### src/rtl/rf_wb_pkg.sv
// Shared widths and payload type for the register-file writeback queue.
package rf_wb_pkg;

  localparam int unsigned DATA_W   = 16;
  localparam int unsigned ADDR_W   = 3;
  localparam int unsigned DEPTH    = 4;
  localparam int unsigned NUM_REGS = 2 ** ADDR_W;

  typedef struct packed {
    logic [ADDR_W-1:0] rd;
    logic [DATA_W-1:0] data;
  } wb_entry_t;

endpackage

### src/rtl/wb_fifo2.sv
// Circular buffer accepting up to two pushes and one pop per cycle; exposes its
// storage, read pointer and occupancy so the owner can scan live entries.
module wb_fifo2
  import rf_wb_pkg::*;
#(
  parameter  int unsigned W     = $bits(wb_entry_t),
  parameter  int unsigned DEPTH = rf_wb_pkg::DEPTH,
  localparam int unsigned PTR_W = $clog2(DEPTH),
  localparam int unsigned CNT_W = PTR_W + 1
) (
  input  logic                      clk,
  input  logic                      rst,
  input  logic                      push0,
  input  logic [W-1:0]              din0,
  input  logic                      push1,
  input  logic [W-1:0]              din1,
  input  logic                      pop,
  output logic [DEPTH-1:0][W-1:0]   slots,
  output logic [PTR_W-1:0]          rd_ptr,
  output logic [CNT_W-1:0]          count
);

  logic [PTR_W-1:0] wr_ptr;
  logic [PTR_W-1:0] wr_ptr_p1;
  logic [CNT_W-1:0] n_push;

  assign wr_ptr_p1 = wr_ptr + PTR_W'(1);
  assign n_push    = CNT_W'(push0) + CNT_W'(push1);

  // Storage carries no reset; only entries inside [rd_ptr, rd_ptr+count) are meaningful.
  always_ff @(posedge clk) begin
    if (push0) slots[wr_ptr]    <= din0;
    if (push1) slots[wr_ptr_p1] <= din1;
  end

  always_ff @(posedge clk or posedge rst) begin
    if (rst) begin
      wr_ptr <= '0;
      rd_ptr <= '0;
      count  <= '0;
    end else begin
      wr_ptr <= wr_ptr + PTR_W'(n_push);
      rd_ptr <= rd_ptr + PTR_W'(pop);
      count  <= count + n_push - CNT_W'(pop);
    end
  end

endmodule

### src/rtl/rf_writeback_queue.sv
// Merges load and ALU results into the register file's single write port, with a
// pending-write scoreboard. Define WB_FORWARD_EN to add youngest-value forwarding.
module rf_writeback_queue
  import rf_wb_pkg::*;
#(
  parameter int unsigned DATA_W = rf_wb_pkg::DATA_W,
  parameter int unsigned ADDR_W = rf_wb_pkg::ADDR_W,
  parameter int unsigned DEPTH  = rf_wb_pkg::DEPTH
) (
  input  logic                 clk,
  input  logic                 rst,
  input  logic                 ld_valid,
  input  logic [ADDR_W-1:0]    ld_rd,
  input  logic [DATA_W-1:0]    ld_data,
  input  logic                 alu_valid,
  input  logic [ADDR_W-1:0]    alu_rd,
  input  logic [DATA_W-1:0]    alu_data,
  output logic                 in_ready,
  output logic                 rf_wr_en,
  output logic [ADDR_W-1:0]    rf_wr_addr,
  output logic [DATA_W-1:0]    rf_wr_data,
  output logic [2**ADDR_W-1:0] pending,
  output logic                 overflow,
  input  logic [ADDR_W-1:0]    fwd_addr,
  output logic                 fwd_hit,
  output logic [DATA_W-1:0]    fwd_data
);

  localparam int unsigned PTR_W = $clog2(DEPTH);
  localparam int unsigned CNT_W = PTR_W + 1;
  localparam int unsigned ENT_W = ADDR_W + DATA_W;

  typedef struct packed {
    logic [ADDR_W-1:0] rd;
    logic [DATA_W-1:0] data;
  } entry_t;

  logic                         ld_live, alu_live;
  logic                         ld_ok, alu_ok;
  logic                         push0, push1, pop;
  entry_t                       ld_ent, alu_ent, din0;
  logic [DEPTH-1:0][ENT_W-1:0]  slots;
  logic [PTR_W-1:0]             rd_ptr;
  logic [CNT_W-1:0]             count;
  entry_t                       head;

  // Writes to r0 are architecturally dead and never occupy a slot.
  assign ld_live  = ld_valid  && (ld_rd  != '0);
  assign alu_live = alu_valid && (alu_rd != '0);
  assign in_ready = (CNT_W'(DEPTH) - count) >= CNT_W'(2);
  assign ld_ok    = ld_live  && in_ready;
  assign alu_ok   = alu_live && in_ready;

  assign ld_ent  = '{rd: ld_rd,  data: ld_data};
  assign alu_ent = '{rd: alu_rd, data: alu_data};

  // Compact so slot 0 is always the older instruction (load ahead of ALU).
  assign push0 = ld_ok || alu_ok;
  assign push1 = ld_ok && alu_ok;
  assign din0  = ld_ok ? ld_ent : alu_ent;
  assign pop   = (count != '0);

  wb_fifo2 #(.W(ENT_W), .DEPTH(DEPTH)) u_fifo (
    .clk    (clk),
    .rst    (rst),
    .push0  (push0),
    .din0   (din0),
    .push1  (push1),
    .din1   (alu_ent),
    .pop    (pop),
    .slots  (slots),
    .rd_ptr (rd_ptr),
    .count  (count)
  );

  assign head = entry_t'(slots[rd_ptr]);

  always_ff @(posedge clk or posedge rst) begin
    if (rst) begin
      rf_wr_en   <= 1'b0;
      rf_wr_addr <= '0;
      rf_wr_data <= '0;
    end else begin
      rf_wr_en <= pop;
      if (pop) begin
        rf_wr_addr <= head.rd;
        rf_wr_data <= head.data;
      end
    end
  end

  always_ff @(posedge clk or posedge rst) begin
    if (rst) begin
      overflow <= 1'b0;
    end else if (!in_ready && (ld_live || alu_live)) begin
      overflow <= 1'b1;
    end
  end

  always_comb begin
    entry_t e;
    pending = '0;
    e       = '0;
    if (rf_wr_en) pending[rf_wr_addr] = 1'b1;
    for (int i = 0; i < DEPTH; i++) begin
      e = entry_t'(slots[rd_ptr + PTR_W'(i)]);
      if (CNT_W'(i) < count) pending[e.rd] = 1'b1;
    end
  end

`ifdef WB_FORWARD_EN
  // Scan oldest to youngest so the last match left standing is the newest value.
  always_comb begin
    entry_t e;
    fwd_hit  = 1'b0;
    fwd_data = '0;
    e        = '0;
    if (fwd_addr != '0) begin
      if (rf_wr_en && (rf_wr_addr == fwd_addr)) begin
        fwd_hit  = 1'b1;
        fwd_data = rf_wr_data;
      end
      for (int i = 0; i < DEPTH; i++) begin
        e = entry_t'(slots[rd_ptr + PTR_W'(i)]);
        if ((CNT_W'(i) < count) && (e.rd == fwd_addr)) begin
          fwd_hit  = 1'b1;
          fwd_data = e.data;
        end
      end
    end
  end
`else
  logic unused_fwd_addr;
  assign unused_fwd_addr = ^fwd_addr;
  assign fwd_hit         = 1'b0;
  assign fwd_data        = '0;
`endif

endmodule

### config.mk
export PLATFORM = ihp-sg13g2
export DESIGN_NAME = rf_writeback_queue
export DESIGN_NICKNAME = d
export VERILOG_FILES = /design/src/rtl/rf_wb_pkg.sv /design/src/rtl/wb_fifo2.sv /design/src/rtl/rf_writeback_queue.sv
export SDC_FILE = /design/constraint.sdc
export NUM_CORES = 1
export LEC_CHECK = 0
export ABC_AREA = 1
export BUFFER_PORTS_ARGS = -buffer_cell sg13g2_buf_2
export CAP_MARGIN = 20
export CORE_UTILIZATION = 54
export DETAILED_ROUTE_END_ITERATION = 8
export PLACE_DENSITY = 0.76
export SKIP_LAST_GASP = 1
export SLEW_MARGIN = 20
export SYNTH_ARGS = -nofsm -noshare
export SYNTH_HDL_FRONTEND = slang
export SYNTH_SLANG_ARGS = --single-unit
### constraint.sdc
create_clock -name clk -period 1 [get_ports clk]
set_input_delay 0.05 -clock clk [delete_from_list [all_inputs] [get_ports clk]]
set_output_delay 0.05 -clock clk [all_outputs]
set_load 0.02 [all_outputs]
### ihp-sg13g2_excerpts/config.mk
# From ihp-sg13g2/config.mk (excerpt)
# The design's config.mk overrides what is set with ?=.
export DONT_USE_CELLS += \
sg13g2_lgcp_1 \
sg13g2_sighold \
sg13g2_slgcp_1 \
sg13g2_dfrbp_2
export CORE_MARGIN ?= 17.5
export PLACE_DENSITY ?= 0.65
export MIN_ROUTING_LAYER    ?= Metal2
export MAX_ROUTING_LAYER    ?= Metal5
### ihp-sg13g2_excerpts/tech.lef
# From ihp-sg13g2/lef/sg13g2_tech.lef (excerpt)
LAYER Metal2
  TYPE ROUTING ;
  DIRECTION VERTICAL ;
  PITCH 0.48 ;
  WIDTH 0.20 ;
END Metal2
LAYER Metal3
  TYPE ROUTING ;
  DIRECTION HORIZONTAL ;
  PITCH 0.42 ;
  WIDTH 0.20 ;
END Metal3
LAYER Metal4
  TYPE ROUTING ;
  DIRECTION VERTICAL ;
  PITCH 0.48 ;
  WIDTH 0.20 ;
END Metal4
LAYER Metal5
  TYPE ROUTING ;
  DIRECTION HORIZONTAL ;
  PITCH 0.42 ;
  WIDTH 0.20 ;
END Metal5
# From ihp-sg13g2/lef/sg13g2_stdcell.lef (excerpt)
SITE CoreSite
  CLASS CORE ;
  SIZE 0.48 BY 3.78 ;
END CoreSite
### ihp-sg13g2_excerpts/setRC.tcl
# From ihp-sg13g2/setRC.tcl (excerpt)
# Resistance in kohm and capacitance in pF, per um of wire. Final timing uses extracted values instead.
set_layer_rc -layer Metal2 -resistance 2.53519E-03 -capacitance 1.69121E-04
set_layer_rc -layer Metal3 -resistance 1.54329E-03 -capacitance 1.82832E-04
set_layer_rc -layer Metal4 -resistance 6.31424E-04 -capacitance 1.66454E-04
set_layer_rc -layer Metal5 -resistance 6.84051E-04 -capacitance 8.57431E-05
set_wire_rc -signal -resistance 2.07259E-03 -capacitance 1.73072E-04
set_wire_rc -clock -resistance 2.48603E-03 -capacitance 1.44812E-04
### ihp-sg13g2_excerpts/cells.lib
/* An excerpt, not the whole library; the values are those that the flow read. It holds, for a
   selection of cell families, the type with the most instances after synthesis of the first run. It
   also covers part of the worst setup path after synthesis of the first run. Some of that path's
   arcs have their delay table, with only the index points near the path's slews and loads. Further
   tables are examples, with their first few index points only. Other cells, attributes and tables
   are omitted. */
/* ihp-sg13g2/lib/sg13g2_stdcell_typ_1p20V_25C.lib */
library (sg13g2_stdcell_typ_1p20V_25C) {
  delay_model : table_lookup;
  capacitive_load_unit (1,pf);
  leakage_power_unit : "1pW";
  time_unit : "1ns";
  voltage_unit : "1V";
  input_threshold_pct_fall : 50;
  input_threshold_pct_rise : 50;
  nom_temperature : 25;
  nom_voltage : 1.2;
  output_threshold_pct_fall : 50;
  output_threshold_pct_rise : 50;
  slew_lower_threshold_pct_fall : 20;
  slew_lower_threshold_pct_rise : 20;
  slew_upper_threshold_pct_fall : 80;
  slew_upper_threshold_pct_rise : 80;
  operating_conditions (sg13g2_stdcell_typ_1p20V_25C) {
    process : 1;
    temperature : 25;
    voltage : 1.2;
  }
  power_lut_template (POWER_7x7ds1) {
    variable_1 : input_transition_time;
    variable_2 : total_output_net_capacitance;
  }
  lu_table_template (TIMING_DELAY_7x7ds1) {
    variable_1 : input_net_transition;
    variable_2 : total_output_net_capacitance;
  }
  power_lut_template (passive_POWER_7x1ds1) {
    variable_1 : input_transition_time;
  }
  cell (sg13g2_buf_8) {
    area : 23.5872;
    pin (X) {
      direction : "output";
      function : "A";
      max_capacitance : 2.4;
      timing () {
        related_pin : "A";
        timing_sense : positive_unate;
        timing_type : combinational;
        cell_rise (TIMING_DELAY_7x7ds1) {
          index_1 ("0.0186, 0.0966");
          index_2 ("0.001, 0.1872");
          values ( \
            "0.0558704, 0.128711", \
            "0.0936785, 0.167695" \
          );
        }
      }
    }
    pin (A) {
      direction : "input";
      capacitance : 0.00856578;
    }
  }
  cell (sg13g2_dfrbpq_1) {
    area : 48.9888;
    cell_leakage_power : 510.516;
    pin (Q) {
      direction : "output";
      function : "IQ";
      max_capacitance : 0.3;
    }
    pin (CLK) {
      direction : "input";
      capacitance : 0.00276968;
      internal_power () {
        rise_power (passive_POWER_7x1ds1) {
          index_1 ("0.0186, 0.0966, 0.174");
          values ( \
            "0.0110468, 0.0106605, 0.0106869" \
          );
        }
      }
    }
    pin (D) {
      direction : "input";
      capacitance : 0.00141962;
    }
    pin (RESET_B) {
      direction : "input";
      capacitance : 0.00508666;
    }
    ff (IQ,IQN) {
      clear : "RESET_B'";
      clocked_on : "CLK";
      next_state : "D";
    }
  }
  cell (sg13g2_inv_8) {
    area : 18.144;
    pin (Y) {
      direction : "output";
      function : "!(A)";
      max_capacitance : 2.4;
      timing () {
        related_pin : "A";
        timing_sense : negative_unate;
        timing_type : combinational;
        cell_rise (TIMING_DELAY_7x7ds1) {
          index_1 ("0.0186, 0.0966, 0.174");
          index_2 ("0.001, 0.1872, 0.312");
          values ( \
            "0.0163317, 0.0846279, 0.12808", \
            "0.0300496, 0.127015, 0.172225", \
            "0.0366033, 0.160663, 0.211124" \
          );
        }
      }
    }
    pin (A) {
      direction : "input";
      capacitance : 0.0224507;
    }
  }
  cell (sg13g2_nand2_1) {
    area : 7.2576;
    cell_leakage_power : 81.2456;
    pin (Y) {
      direction : "output";
      function : "!(A*B)";
      max_capacitance : 0.3;
      internal_power () {
        related_pin : "B";
        rise_power (POWER_7x7ds1) {
          index_1 ("0.0186, 0.0966, 0.174");
          index_2 ("0.001, 0.0234, 0.039");
          values ( \
            "0.00191815, 0.00206323, 0.00203896", \
            "0.00176814, 0.00192937, 0.00193448", \
            "0.00188254, 0.00186873, 0.00190522" \
          );
        }
      }
    }
    pin (A) {
      direction : "input";
      capacitance : 0.00288593;
    }
    pin (B) {
      direction : "input";
      capacitance : 0.00297812;
    }
  }
  cell (sg13g2_nand2_2) {
    area : 10.8864;
    pin (Y) {
      direction : "output";
      function : "!(A*B)";
      max_capacitance : 0.6;
      timing () {
        related_pin : "B";
        timing_sense : negative_unate;
        timing_type : combinational;
        cell_rise (TIMING_DELAY_7x7ds1) {
          index_1 ("0.0186, 0.0966");
          index_2 ("0.001, 0.0468");
          values ( \
            "0.0246127, 0.0903247", \
            "0.0487727, 0.133504" \
          );
        }
      }
    }
    pin (A) {
      direction : "input";
      capacitance : 0.00559162;
    }
    pin (B) {
      direction : "input";
      capacitance : 0.00571313;
    }
  }
  cell (sg13g2_nor2_1) {
    area : 7.2576;
    cell_leakage_power : 82.9235;
    pin (Y) {
      direction : "output";
      function : "!(A+B)";
      max_capacitance : 0.3;
      timing () {
        related_pin : "A";
        timing_sense : negative_unate;
        timing_type : combinational;
        cell_fall (TIMING_DELAY_7x7ds1) {
          index_1 ("0.0186, 0.0966");
          index_2 ("0.001, 0.0234");
          values ( \
            "0.025147, 0.0766595", \
            "0.0514367, 0.123247" \
          );
        }
      }
    }
    pin (A) {
      direction : "input";
      capacitance : 0.00304068;
    }
    pin (B) {
      direction : "input";
      capacitance : 0.00291906;
    }
  }
}
# Word level (Yosys, flattened, before mapping)
# Index checks and enable logic that the tools add are counted.
# word_totals
output_inout_bits,47
ff_bits,104
input_bits,45
elab_cells,99
# op_classes
bitwise,4
n_reduce_logical,19
add_sub_neg,10
mux,32
n_lt_le_gt_ge,23
# op_table
op,n
binary-select mux 19 bit (select 2 bit),4
bitwise mux 76 bit,2
2-to-1 mux 76 bit,2
2-to-1 mux 19 bit,7
demux 19 bit (select 2 bit),2
2-to-1 mux 8 bit,5
OR 8 bit,4
< comparator 3 x 4 -> 1 bit (second input constant),5
< comparator 2 x 3 -> 1 bit (second input constant),6
demux 1 bit (select 3 bit),5
>= comparator 3 x 1 -> 1 bit (second input constant),5
logical AND 1 bit,13
nonzero test 3 bit,3
< comparator 1 x 3 -> 1 bit (first input constant),2
< comparator 2 x 3 -> 1 bit (first input constant),2
2-to-1 mux 1 bit,5
adder 2 x 1 -> 2 bit (second input constant),2
adder 2 bit (second input constant),2
>= comparator 2 x 1 -> 1 bit (second input constant),2
adder 3 bit,1
>= comparator 3 x 2 -> 1 bit (second input constant),1
subtractor 3 x 1 -> 3 bit,1
subtractor 3 bit (first input constant),1
adder 1 x 1 -> 2 bit,1
4 further kinds,5

# Depth between registers and ports, before layout
# Gate-level depths: netlist of the first run.
# depth
ltp_word,14
depth_mapped,13
ltp_nobuf,10

# Modules after synthesis
# Synthesis of the first run repeated with hierarchy kept, for this count alone.
# hier_totals
hier_cells,865
hier_area_um2,11547.9
# by_module_without_submodules
module,n_inst,area_each_um2,cells_each,seq_area_each_um2
wb_fifo2,1,7215.2,464,4066.1
rf_writeback_queue,1,4332.7,401,1028.8

# Worst setup path after synthesis of the first run
# Ideal clock, no wire load.
# synth_path
path_kind,reg-to-reg
startpoint,register u_fifo.count[2]
endpoint,register u_fifo.slots[35] (netlist name)
required_time_ns,0.882
path_buffers,4
arrival_ns,0.973
synth_period_minus_slack_ns,1.091
path_stages_with_launch,14
setup_ns,0.118
setup_slack_ns,-0.091
path_cell_list,dfrbpq_1 -> buf_8 -> inv_8 -> nand2_2 -> nand2_2 -> nand2_2 -> nor2_2 -> buf_8 -> nand2_2 -> buf_8 -> buf_8 -> nor2_2 -> nor2_1 -> nand2_1
# synth_between
elab_chain_cells,8
elab_cells_between_ends,11
cone_classes,add/sub: 1; order compare: 1; mux: 5; reduce/logical: 4
# synth_rtl
element,line,source
"start, declared",wb_fifo2.sv:20,output logic [CNT_W-1:0] count
"start signal, assigned",wb_fifo2.sv:44,count <= count + n_push - CNT_W'(pop);
subtractor 3 bit *,rf_writeback_queue.sv:50,assign in_ready = (CNT_W'(DEPTH) - count) >= CNT_W'(2);
>= comparator 3 x 2 -> 1 bit *,rf_writeback_queue.sv:50,
logical AND 1 bit,rf_writeback_queue.sv:51,assign ld_ok = ld_live && in_ready;
2-to-1 mux 19 bit,rf_writeback_queue.sv:60,assign din0 = ld_ok ? ld_ent : alu_ent;
bitwise mux 76 bit,wb_fifo2.sv:32,if (push0) slots[wr_ptr] <= din0;
2-to-1 mux 76 bit,wb_fifo2.sv:32,
bitwise mux 76 bit,wb_fifo2.sv:33,if (push1) slots[wr_ptr_p1] <= din1;
2-to-1 mux 76 bit *,wb_fifo2.sv:33,
"end signal, assigned by index",wb_fifo2.sv:32,
"end signal, assigned by index",wb_fifo2.sv:33,
"end, declared",wb_fifo2.sv:18,"output logic [DEPTH-1:0][W-1:0] slots,"
# Mark *: on every way between the ends. The rest lies on a longest branch, timed or not.
# A chain may end at the register's enable or synchronous reset.

# Worst setup path in the final report of the first run
# layout_path
startpoint,register u_fifo.rd_ptr[0]
endpoint,output port pending[1]
# layout_between
elab_chain_cells,14
elab_cells_between_ends,39
cone_classes,add/sub: 3; order compare: 8; mux: 20; bitwise: 4; reduce/logical: 4
# layout_rtl
element,line,source
"start, declared",wb_fifo2.sv:19,"output logic [PTR_W-1:0] rd_ptr,"
"start signal, assigned",wb_fifo2.sv:43,rd_ptr <= rd_ptr + PTR_W'(pop);
branches (longest 13 deep; another with < comparator 3 x 4 -> 1 bit),-,
2-to-1 mux 8 bit *,rf_writeback_queue.sv:107,if (CNT_W'(i) < count) pending[e.rd] = 1'b1;
"end, declared",rf_writeback_queue.sv:22,"output logic [2**ADDR_W-1:0] pending,"
# Mark *: on every way between the ends. The select of a mux whose other input is x is not followed.

# Use of the excerpt's cells after synthesis of the first run
# synth_cell_usage
lib_cell,n,area_um2
nand2_1,215,1560.4
nor2_1,156,1132.2
dfrbpq_1,104,5094.8
buf_8,14,330.2
nand2_2,12,130.6
inv_8,1,18.1
other types (21),513,4590.4
all cells,1015,12856.8

# Cell delays on the worst setup path before layout of the first run
# Ideal clock, no wire load.
# synth_path_start
path_kind,reg-to-reg
launch_clock_arrival_ns,0.0000
# synth_arcs
lib_cell,pins,edge_in_out,in_slew_ns,load_cap_pF,cell_delay_ns,t_out_ns
dfrbpq_1,CLK->Q,rise->fall,0.0000,0.0084,0.1635,0.1635
buf_8,A->X,fall->fall,0.0358,0.0395,0.0848,0.2483
inv_8,A->Y,fall->rise,0.0308,0.0150,0.0240,0.2723
nand2_2,B->Y,rise->fall,0.0177,0.0141,0.0617,0.3340
nand2_2,B->Y,fall->rise,0.0590,0.0232,0.0738,0.4078
nand2_2,A->Y,rise->fall,0.0662,0.0139,0.0724,0.4801
nor2_2,B->Y,fall->rise,0.0612,0.0087,0.0683,0.5484
buf_8,A->X,rise->rise,0.0607,0.0347,0.0896,0.6380
nand2_2,A->Y,rise->fall,0.0324,0.0110,0.0542,0.6922
buf_8,A->X,fall->fall,0.0525,0.0347,0.0912,0.7834
buf_8,A->X,fall->fall,0.0296,0.0546,0.0872,0.8706
nor2_2,B->Y,fall->rise,0.0361,0.0030,0.0420,0.9126
nor2_1,A->Y,rise->fall,0.0342,0.0028,0.0350,0.9476
nand2_1,A->Y,fall->rise,0.0244,0.0014,0.0255,0.9731
# synth_capture
arrival_ns,0.9731
required_time_ns,0.8819
setup_slack_ns,-0.0912

==> results of run 1 <==
[final cells by class]
class | count | area (sq um) | area share
clock buffer | 24 | 800 | 0.0461
clock inverter | 8 | 43.5 | 0.00251
inverter | 85 | 513 | 0.0296
multi-input combinational | 742 | 6810 | 0.393
sequential | 104 | 5100 | 0.294
tie | 93 | 675 | 0.0389
timing repair buffer | 269 | 3390 | 0.195
[timing repair]
action	in CTS	in global routing
gates resized for setup	123	95
setup buffers	26	12
endpoints found under the hold margin	0	0
setup endpoints to repair	109	111
pin swaps	62	37
[power by group through the flow]
stage          logic [W]  registers, W  clock network, W
6_report          0.0127       0.00938           0.00376
3_5_place_dp      0.0104       0.00938                 0
5_1_grt           0.0139       0.00954           0.00395
3_3_place_gp      0.0102       0.00934                 0
2_1_floorplan    0.00702       0.00923                 0
4_1_cts           0.0116       0.00937           0.00381
[synth_stat cells, drive strengths merged]
cell,number,area share
nor2,177,0.11
tielo,1,0.00056
tiehi,1,0.00056
dfrbpq,104,0.40
a21o,1,0.00099
nand4,2,0.0017
buf,82,0.073
a21oi,28,0.020
nor2b,44,0.032
nor4,2,0.0017
inv,85,0.037
o21ai,57,0.040
nor3,52,0.037
xor2,2,0.0023
nand2b,4,0.0028
nand3,124,0.087
nand2,227,0.13
xnor2,6,0.0068
mux2,16,0.023
[worst max-delay path, stage by stage (launching register included)]
cell	delay, ns
dfrbpq_2	0.21
buf_8	0.09
xnor2_1	0.09
buf_2	0.12
buf_2	0.09
o21ai_1	0.18
buf_1	0.14
nand3_1	0.09
nand3_1	0.07
buf_2	0.11
[per-layer routing]
metal	vias to the layer above	wire [microns]	track usage
Metal1	3824	-	-
Metal2	3216	14900	0.260
Metal3	207	14100	0.190
Metal4	2	1240	0
Metal5	-	0	0
[sequential cells by signal, indices dropped and copies added, names as in the netlist]
register / flops
u_fifo.slots: 76
u_fifo.rd_ptr: 2
rf_wr_data: 16
rf_wr_en: 1
overflow: 1
rf_wr_addr: 3
u_fifo.count: 3
u_fifo.wr_ptr: 2
[final timing paths]
path	from	to
max in group asynchronous	rst	rf_wr_data[8]
worst min register to register	overflow	overflow
worst max-delay path	u_fifo.rd_ptr[0]	pending[1]
worst min-delay path	alu_data[0]	u_fifo.slots[19]
min in group asynchronous	rst	rf_wr_data[2]
worst max register to register	u_fifo.count[2]	u_fifo.slots[1]
[stage by stage]
stage / util / setup slack, ns / cell area (sq um) / total power, W / TNS (ns)
floorplan: - / -0.0873 / 13700 / 0.0162 / -4.11
global placement: 0.647 / -0.234 / 15000 / 0.0195 / -17.20
detailed placement: 0.647 / -0.265 / 15000 / 0.0198 / -20.55
CTS: 0.724 / -0.486 / 16800 / 0.0248 / -24.17
global route: 0.747 / -0.623 / 17300 / 0.0274 / -35.80
finish: 0.747 / -0.524 / 17300 / 0.0259 / -26.47
[logic make-up (layout without fill, tap and decap cells)]
kind of cell              after synthesis  in the layout  share of synthesized area
DFF                                   104            104                      0.396
muxes                                  16             16                     0.0226
xor gates and xnor gates                8              8                    0.00903
other                                   2             93                    0.00113
and+or+nand+nor                       632            632                      0.400
buffers and inverters                 167            386                      0.110
AOI/OAI and AO/OA                      86             86                     0.0610
==> qor.csv, run 1 <==
stage,metric,value,unit
logic_synthesis,number of distinct library cells after synthesis,27,
critical_path,required time of the critical path,0.95,ns
layout,"leading cell types in the layout, fill and taps excluded","165 x nand2_1, 124 x nand3_1, 107 x buf_2, 99 x dfrbpq_1, 92 x nor2_1",
logic_synthesis,"FF+latch count, synth",104,
route,first-pass iteration count of the detailed router,5,
die,Ports,92,
critical_path,number of cells on the worst reg-to-reg path,10,
global_routing,wire length of the first global-routing pass,46400,microns
worst_hold_path,Min-Delay Path Depth,5,
clock_tree,hold-fix buffer count after cts,0,
power_and_ir_drop,Int Power,0.0168,W
critical_path,element type at the critical path end,output port,
timing,Max Transition Viols Final,0,
power_and_ir_drop,clock network power share,0.145,
clock_tree,number of CTS-inserted buffers,17,
timing,endpoints failing setup,104,
route,DRC violation count after routing,0,
power_and_ir_drop,Net Sw Frac,0.350,
logic_synthesis,instance count of the mapped netlist,1015,
critical_path,path type of the worst setup path,reg -> out,
clock_tree,clock tree sinks,104,
die,starting density of the core,0.554,
timing,remaining max-slew budget at the tightest pin,0.922,
status,result of the run,finished with violations,
route,count of vias placed by the detailed router,7249,
route,Avg WL per Cell,22.8,microns
timing,actual slew at the worst max-slew pin,0.195,ns
global_routing,initial antenna violation count,0,
route,violation count after the first detailed-route iteration,477,
critical_path,startpoint class of the critical path,register,
logic_synthesis,post-synthesis sequential area ratio,0.396,
placed_design,Port-buffer cells,71,
layout,"commonest non-fill, non-tap cell in the layout",nand2_1,
clock_tree,clock slew seen by the registers of the worst setup and hold paths,0.03,ns
layout,share of post-route cells with drive strength above 1,0.294,
job,max-capacitance violation count,0,
global_routing,grt ovf,0,
layout,net total in the final layout,1357,
power_and_ir_drop,combinational fraction of design power,0.492,
status,violations in the final reports,"max-fanout violations, negative setup slack",
placed_design,final weighted congestion of routability-driven global placement,0.599,
placed_design,half-perimeter wire length of the detailed placement result,22300,microns
clock_tree,clock tree from TritonCTS,built,
timing,slack of the critical path,-0.524,ns
timing,pins over their fanout limit,1,
critical_path,arrival time at the worst endpoint,1.47,ns
power_and_ir_drop,Worst VDD drop,50800,uV
power_and_ir_drop,leakage power,508,nW
critical_path,minimum setup slack among reg-to-reg paths,-0.36,ns
clock_tree,clk root buf,buf_8,
global_routing,GRT Overall Usage,0.111,
power_and_ir_drop,part of the total power dissipated in sequential elements,0.363,
die,core region area,23200,sq um
die,tap cells,0,
placed_design,Placed Cells incl. Taps,1257,
die,chip height,189,microns
global_routing,via count of the first global-routing pass,7313,
worst_hold_path,path type of the worst min-delay path,in -> reg,
clock_tree,CTS max path bufs,2,
power_and_ir_drop,Power Dens Cells,1490,nW/um^2
logic_synthesis,cell area after synthesis,12900,sq um
die,floorplan die area,35800,sq um
timing,"Hold Vio Cnt, Final",0,
die,Die X-Extent,189,microns
timing,maximum frequency from static timing analysis,656,MHz
die,floorplan row count,40,
clock_tree,Clock H-tree levels,4,
layout,diode count,0,
global_routing,pin count of the biggest net entering global routing,17,
timing,setup repair after global routing missed its margin,yes,
layout,"Cell Count, Final, Fillers Out",1325,
clock_tree,clock network latency to the later pin of the worst-skew pair,0.30,ns
timing,largest clock skew in the final design,0.00492,ns
timing,post-route worst hold slack,0.0909,ns
layout,area growth from synthesis to layout,34.9,%
route,number of vias per cell after detailed routing,5.47,
power_and_ir_drop,net switching component of the power,0.00907,W
layout,Filler Cell Count,1045,
logic_synthesis,mean instance size in the synthesized netlist,12.7,sq um
timing,final worst-path cycle share,1.52,
timing,final critical delay including setup and external delays,1.52,ns
route,routed wire length,30300,microns
critical_path,maximum fanout along the worst path,7,
logic_synthesis,Synthesis Warnings,1,
route,number of routed nets with antenna violations,0,
Note: power is estimated with default switching activity, not from simulation.
==> run 2, diff against run 1 <==
==> constraint.sdc (replaced) <==
create_clock -name clk -period 1.4 [get_ports clk]
set_input_delay 0.07 -clock clk [delete_from_list [all_inputs] [get_ports clk]]
set_output_delay 0.07 -clock clk [all_outputs]
set_load 0.02 [all_outputs]
==> run 2 against run 1 <==
Net effect:
- the flow still finishes with violations (max-fanout violations, negative setup slack)
- global-route usage is 1.2 points lower
- routed wire length is 12% lower
- first-iteration DRC count is 26% lower
- cell area is 10% lower
- flip-flop and latch count stayed put
- largest cell class unchanged
==> qor.csv, run 2 (same netlist as run 1, synthesis figures left out) <==
stage,metric,value,unit
power_and_ir_drop,leakage power,561,nW
power_and_ir_drop,Int Power,0.0110,W
die,core region area,23200,sq um
timing,Max Transition Viols Final,0,
critical_path,number of cells on the worst reg-to-reg path,16,
timing,endpoints failing setup,9,
die,tap cells,0,
critical_path,path type of the worst setup path,reg -> out,
route,routed wire length,26500,microns
job,max-capacitance violation count,0,
global_routing,wire length of the first global-routing pass,41300,microns
timing,post-route worst hold slack,0.0765,ns
timing,pins over their fanout limit,1,
power_and_ir_drop,net switching component of the power,0.00600,W
timing,remaining max-slew budget at the tightest pin,0.893,
power_and_ir_drop,Worst VDD drop,14900,uV
critical_path,required time of the critical path,1.33,ns
route,DRC violation count after routing,0,
route,count of vias placed by the detailed router,6799,
clock_tree,number of CTS-inserted buffers,17,
layout,register ranked first by flip-flop count,u_fifo.slots,
layout,Largest regs,"u_fifo.slots: 76 flops, rf_wr_data: 16 flops",
route,first-pass iteration count of the detailed router,5,
placed_design,Port-buffer cells,71,
timing,"Hold Vio Cnt, Final",0,
clock_tree,CTS max path bufs,2,
die,Ports,92,
power_and_ir_drop,Power Dens Cells,1090,nW/um^2
die,starting density of the core,0.554,
clock_tree,clock slew seen by the registers of the worst setup and hold paths,0.03,ns
clock_tree,Clock H-tree levels,4,
critical_path,maximum fanout along the worst path,7,
layout,"commonest non-fill, non-tap cell in the layout",nand2_1,
timing,final worst-path cycle share,1.07,
clock_tree,clock tree sinks,104,
placed_design,half-perimeter wire length of the detailed placement result,20900,microns
critical_path,startpoint class of the critical path,register,
timing,maximum frequency from static timing analysis,667,MHz
global_routing,GRT Overall Usage,0.0984,
timing,slack of the critical path,-0.0986,ns
critical_path,element type at the critical path end,output port,
die,floorplan die area,35800,sq um
global_routing,via count of the first global-routing pass,6856,
die,chip height,189,microns
power_and_ir_drop,Net Sw Frac,0.353,
global_routing,initial antenna violation count,0,
layout,"leading cell types in the layout, fill and taps excluded","186 x nand2_1, 141 x nor2_1, 124 x nand3_1, 100 x buf_2, 99 x dfrbpq_1",
clock_tree,clk root buf,buf_8,
global_routing,grt ovf,0,
timing,actual slew at the worst max-slew pin,0.268,ns
global_routing,pin count of the biggest net entering global routing,17,
route,violation count after the first detailed-route iteration,352,
worst_hold_path,Min-Delay Path Depth,5,
layout,net total in the final layout,1300,
die,floorplan row count,40,
timing,final critical delay including setup and external delays,1.50,ns
layout,area growth from synthesis to layout,21.4,%
clock_tree,clock tree from TritonCTS,built,
layout,share of post-route cells with drive strength above 1,0.194,
status,result of the run,finished with violations,
placed_design,Placed Instance Area,14100,sq um
clock_tree,hold-fix buffer count after cts,0,
layout,diode count,0,
critical_path,arrival time at the worst endpoint,1.43,ns
power_and_ir_drop,combinational fraction of design power,0.453,
layout,number of flip-flops under the largest register name,76,
route,number of routed nets with antenna violations,0,
status,violations in the final reports,"max-fanout violations, negative setup slack",
power_and_ir_drop,clock network power share,0.154,
placed_design,final weighted congestion of routability-driven global placement,0.572,
timing,setup repair after global routing missed its margin,yes,
layout,post-route cell area,15600,sq um
placed_design,Placed Cells incl. Taps,1200,
timing,largest clock skew in the final design,0.00503,ns
route,number of vias per cell after detailed routing,5.39,
power_and_ir_drop,part of the total power dissipated in sequential elements,0.393,
layout,Filler Cell Count,1239,
worst_hold_path,path type of the worst min-delay path,in -> reg,
route,Avg WL per Cell,21.1,microns
layout,"Cell Count, Final, Fillers Out",1261,
die,Die X-Extent,189,microns
clock_tree,clock network latency to the later pin of the worst-skew pair,0.30,ns
run 2: changes by cell type in the layout (fill, tap and decap cells not counted), moves of 5 or more:
cell / previous run / this run
nor2_1: 92 / 141
nand2_1: 165 / 186
nor3_1: 47 / 42
nand2_2: 62 / 41
buf_8: 44 / 7
inv_2: 15 / 4
nor3_2: 5 / 10
buf_2: 107 / 100
buf_4: 27 / 13
buf_16: 25 / 17
inv_1: 75 / 86
nor2_2: 85 / 36
run 2: final timing paths:
kind / slack (ns) / startpoint / to
min in group asynchronous: 0.16 / rst / rf_wr_data[6]
min: 0.08 / alu_rd[2] / u_fifo.slots[56]
max reg2reg: -0.02 / u_fifo.rd_ptr[0] / rf_wr_addr[0]
max in group asynchronous: 0.91 / rst / u_fifo.wr_ptr[0]
max: -0.1 / u_fifo.rd_ptr[0] / pending[0]
min reg2reg: 0.29 / overflow / overflow
run 2: stage by stage:
step	TNS (ns)	total power [W]	setup slack, ns	utilization
after floorplan	0	0.0115	0.309	-
after global placement	0	0.0131	0.0665	0.608
after detailed placement	0	0.0133	0.00641	0.608
after CTS	-0.590	0.0164	-0.0829	0.655
after global routing	-2.01	0.0181	-0.213	0.672
final	-0.704	0.0170	-0.0986	0.672
run 2: area by class of cell:
class	count	area (sq um)	share of cell area
Clock buffer	17	749	0.0480
Clock inverter	8	43.5	0.00279
Inverter	85	494	0.0316
Multi-Input combinational cell	742	6590	0.422
Sequential cell	104	5100	0.327
Tie cell	93	675	0.0433
Timing Repair Buffer	212	1950	0.125
run 2: metal layers:
layer	GRT usage	up-vias	routed length [microns]	part of all wire
Metal5	0	-	0	0
Metal4	0	0	856	0.032
Metal3	0.181	169	13400	0.51
Metal2	0.216	2954	12300	0.46
Metal1	-	3676	-	-
run 2: power by group through the flow:
| stage | registers, W | clock network, W | logic, W |
|---|---|---|---|
| floorplan | 0.00659 | 0 | 0.00491 |
| global placement | 0.00666 | 0 | 0.00645 |
| detailed placement | 0.00670 | 0 | 0.00659 |
| CTS | 0.00668 | 0.00264 | 0.00707 |
| global route | 0.00680 | 0.00274 | 0.00853 |
| finish | 0.00667 | 0.00261 | 0.00769 |
run 2: worst max-delay path, stage by stage, from the launching register on:
cell      delay, ns
dfrbpq_2       0.20
buf_8          0.09
inv_4          0.03
buf_8          0.07
nand2_2        0.03
nand2_1        0.05
o21ai_1        0.16
buf_2          0.14
nand2_1        0.09
nor2_1         0.08
nor2_1         0.05
nand3_1        0.04
buf_2          0.10
run 2: timing repair:
item                                    CTS  global route
endpoints found under the setup margin    8            87
gates resized for setup                  29            64
pin swaps                                14            23
setup buffers                            21            15
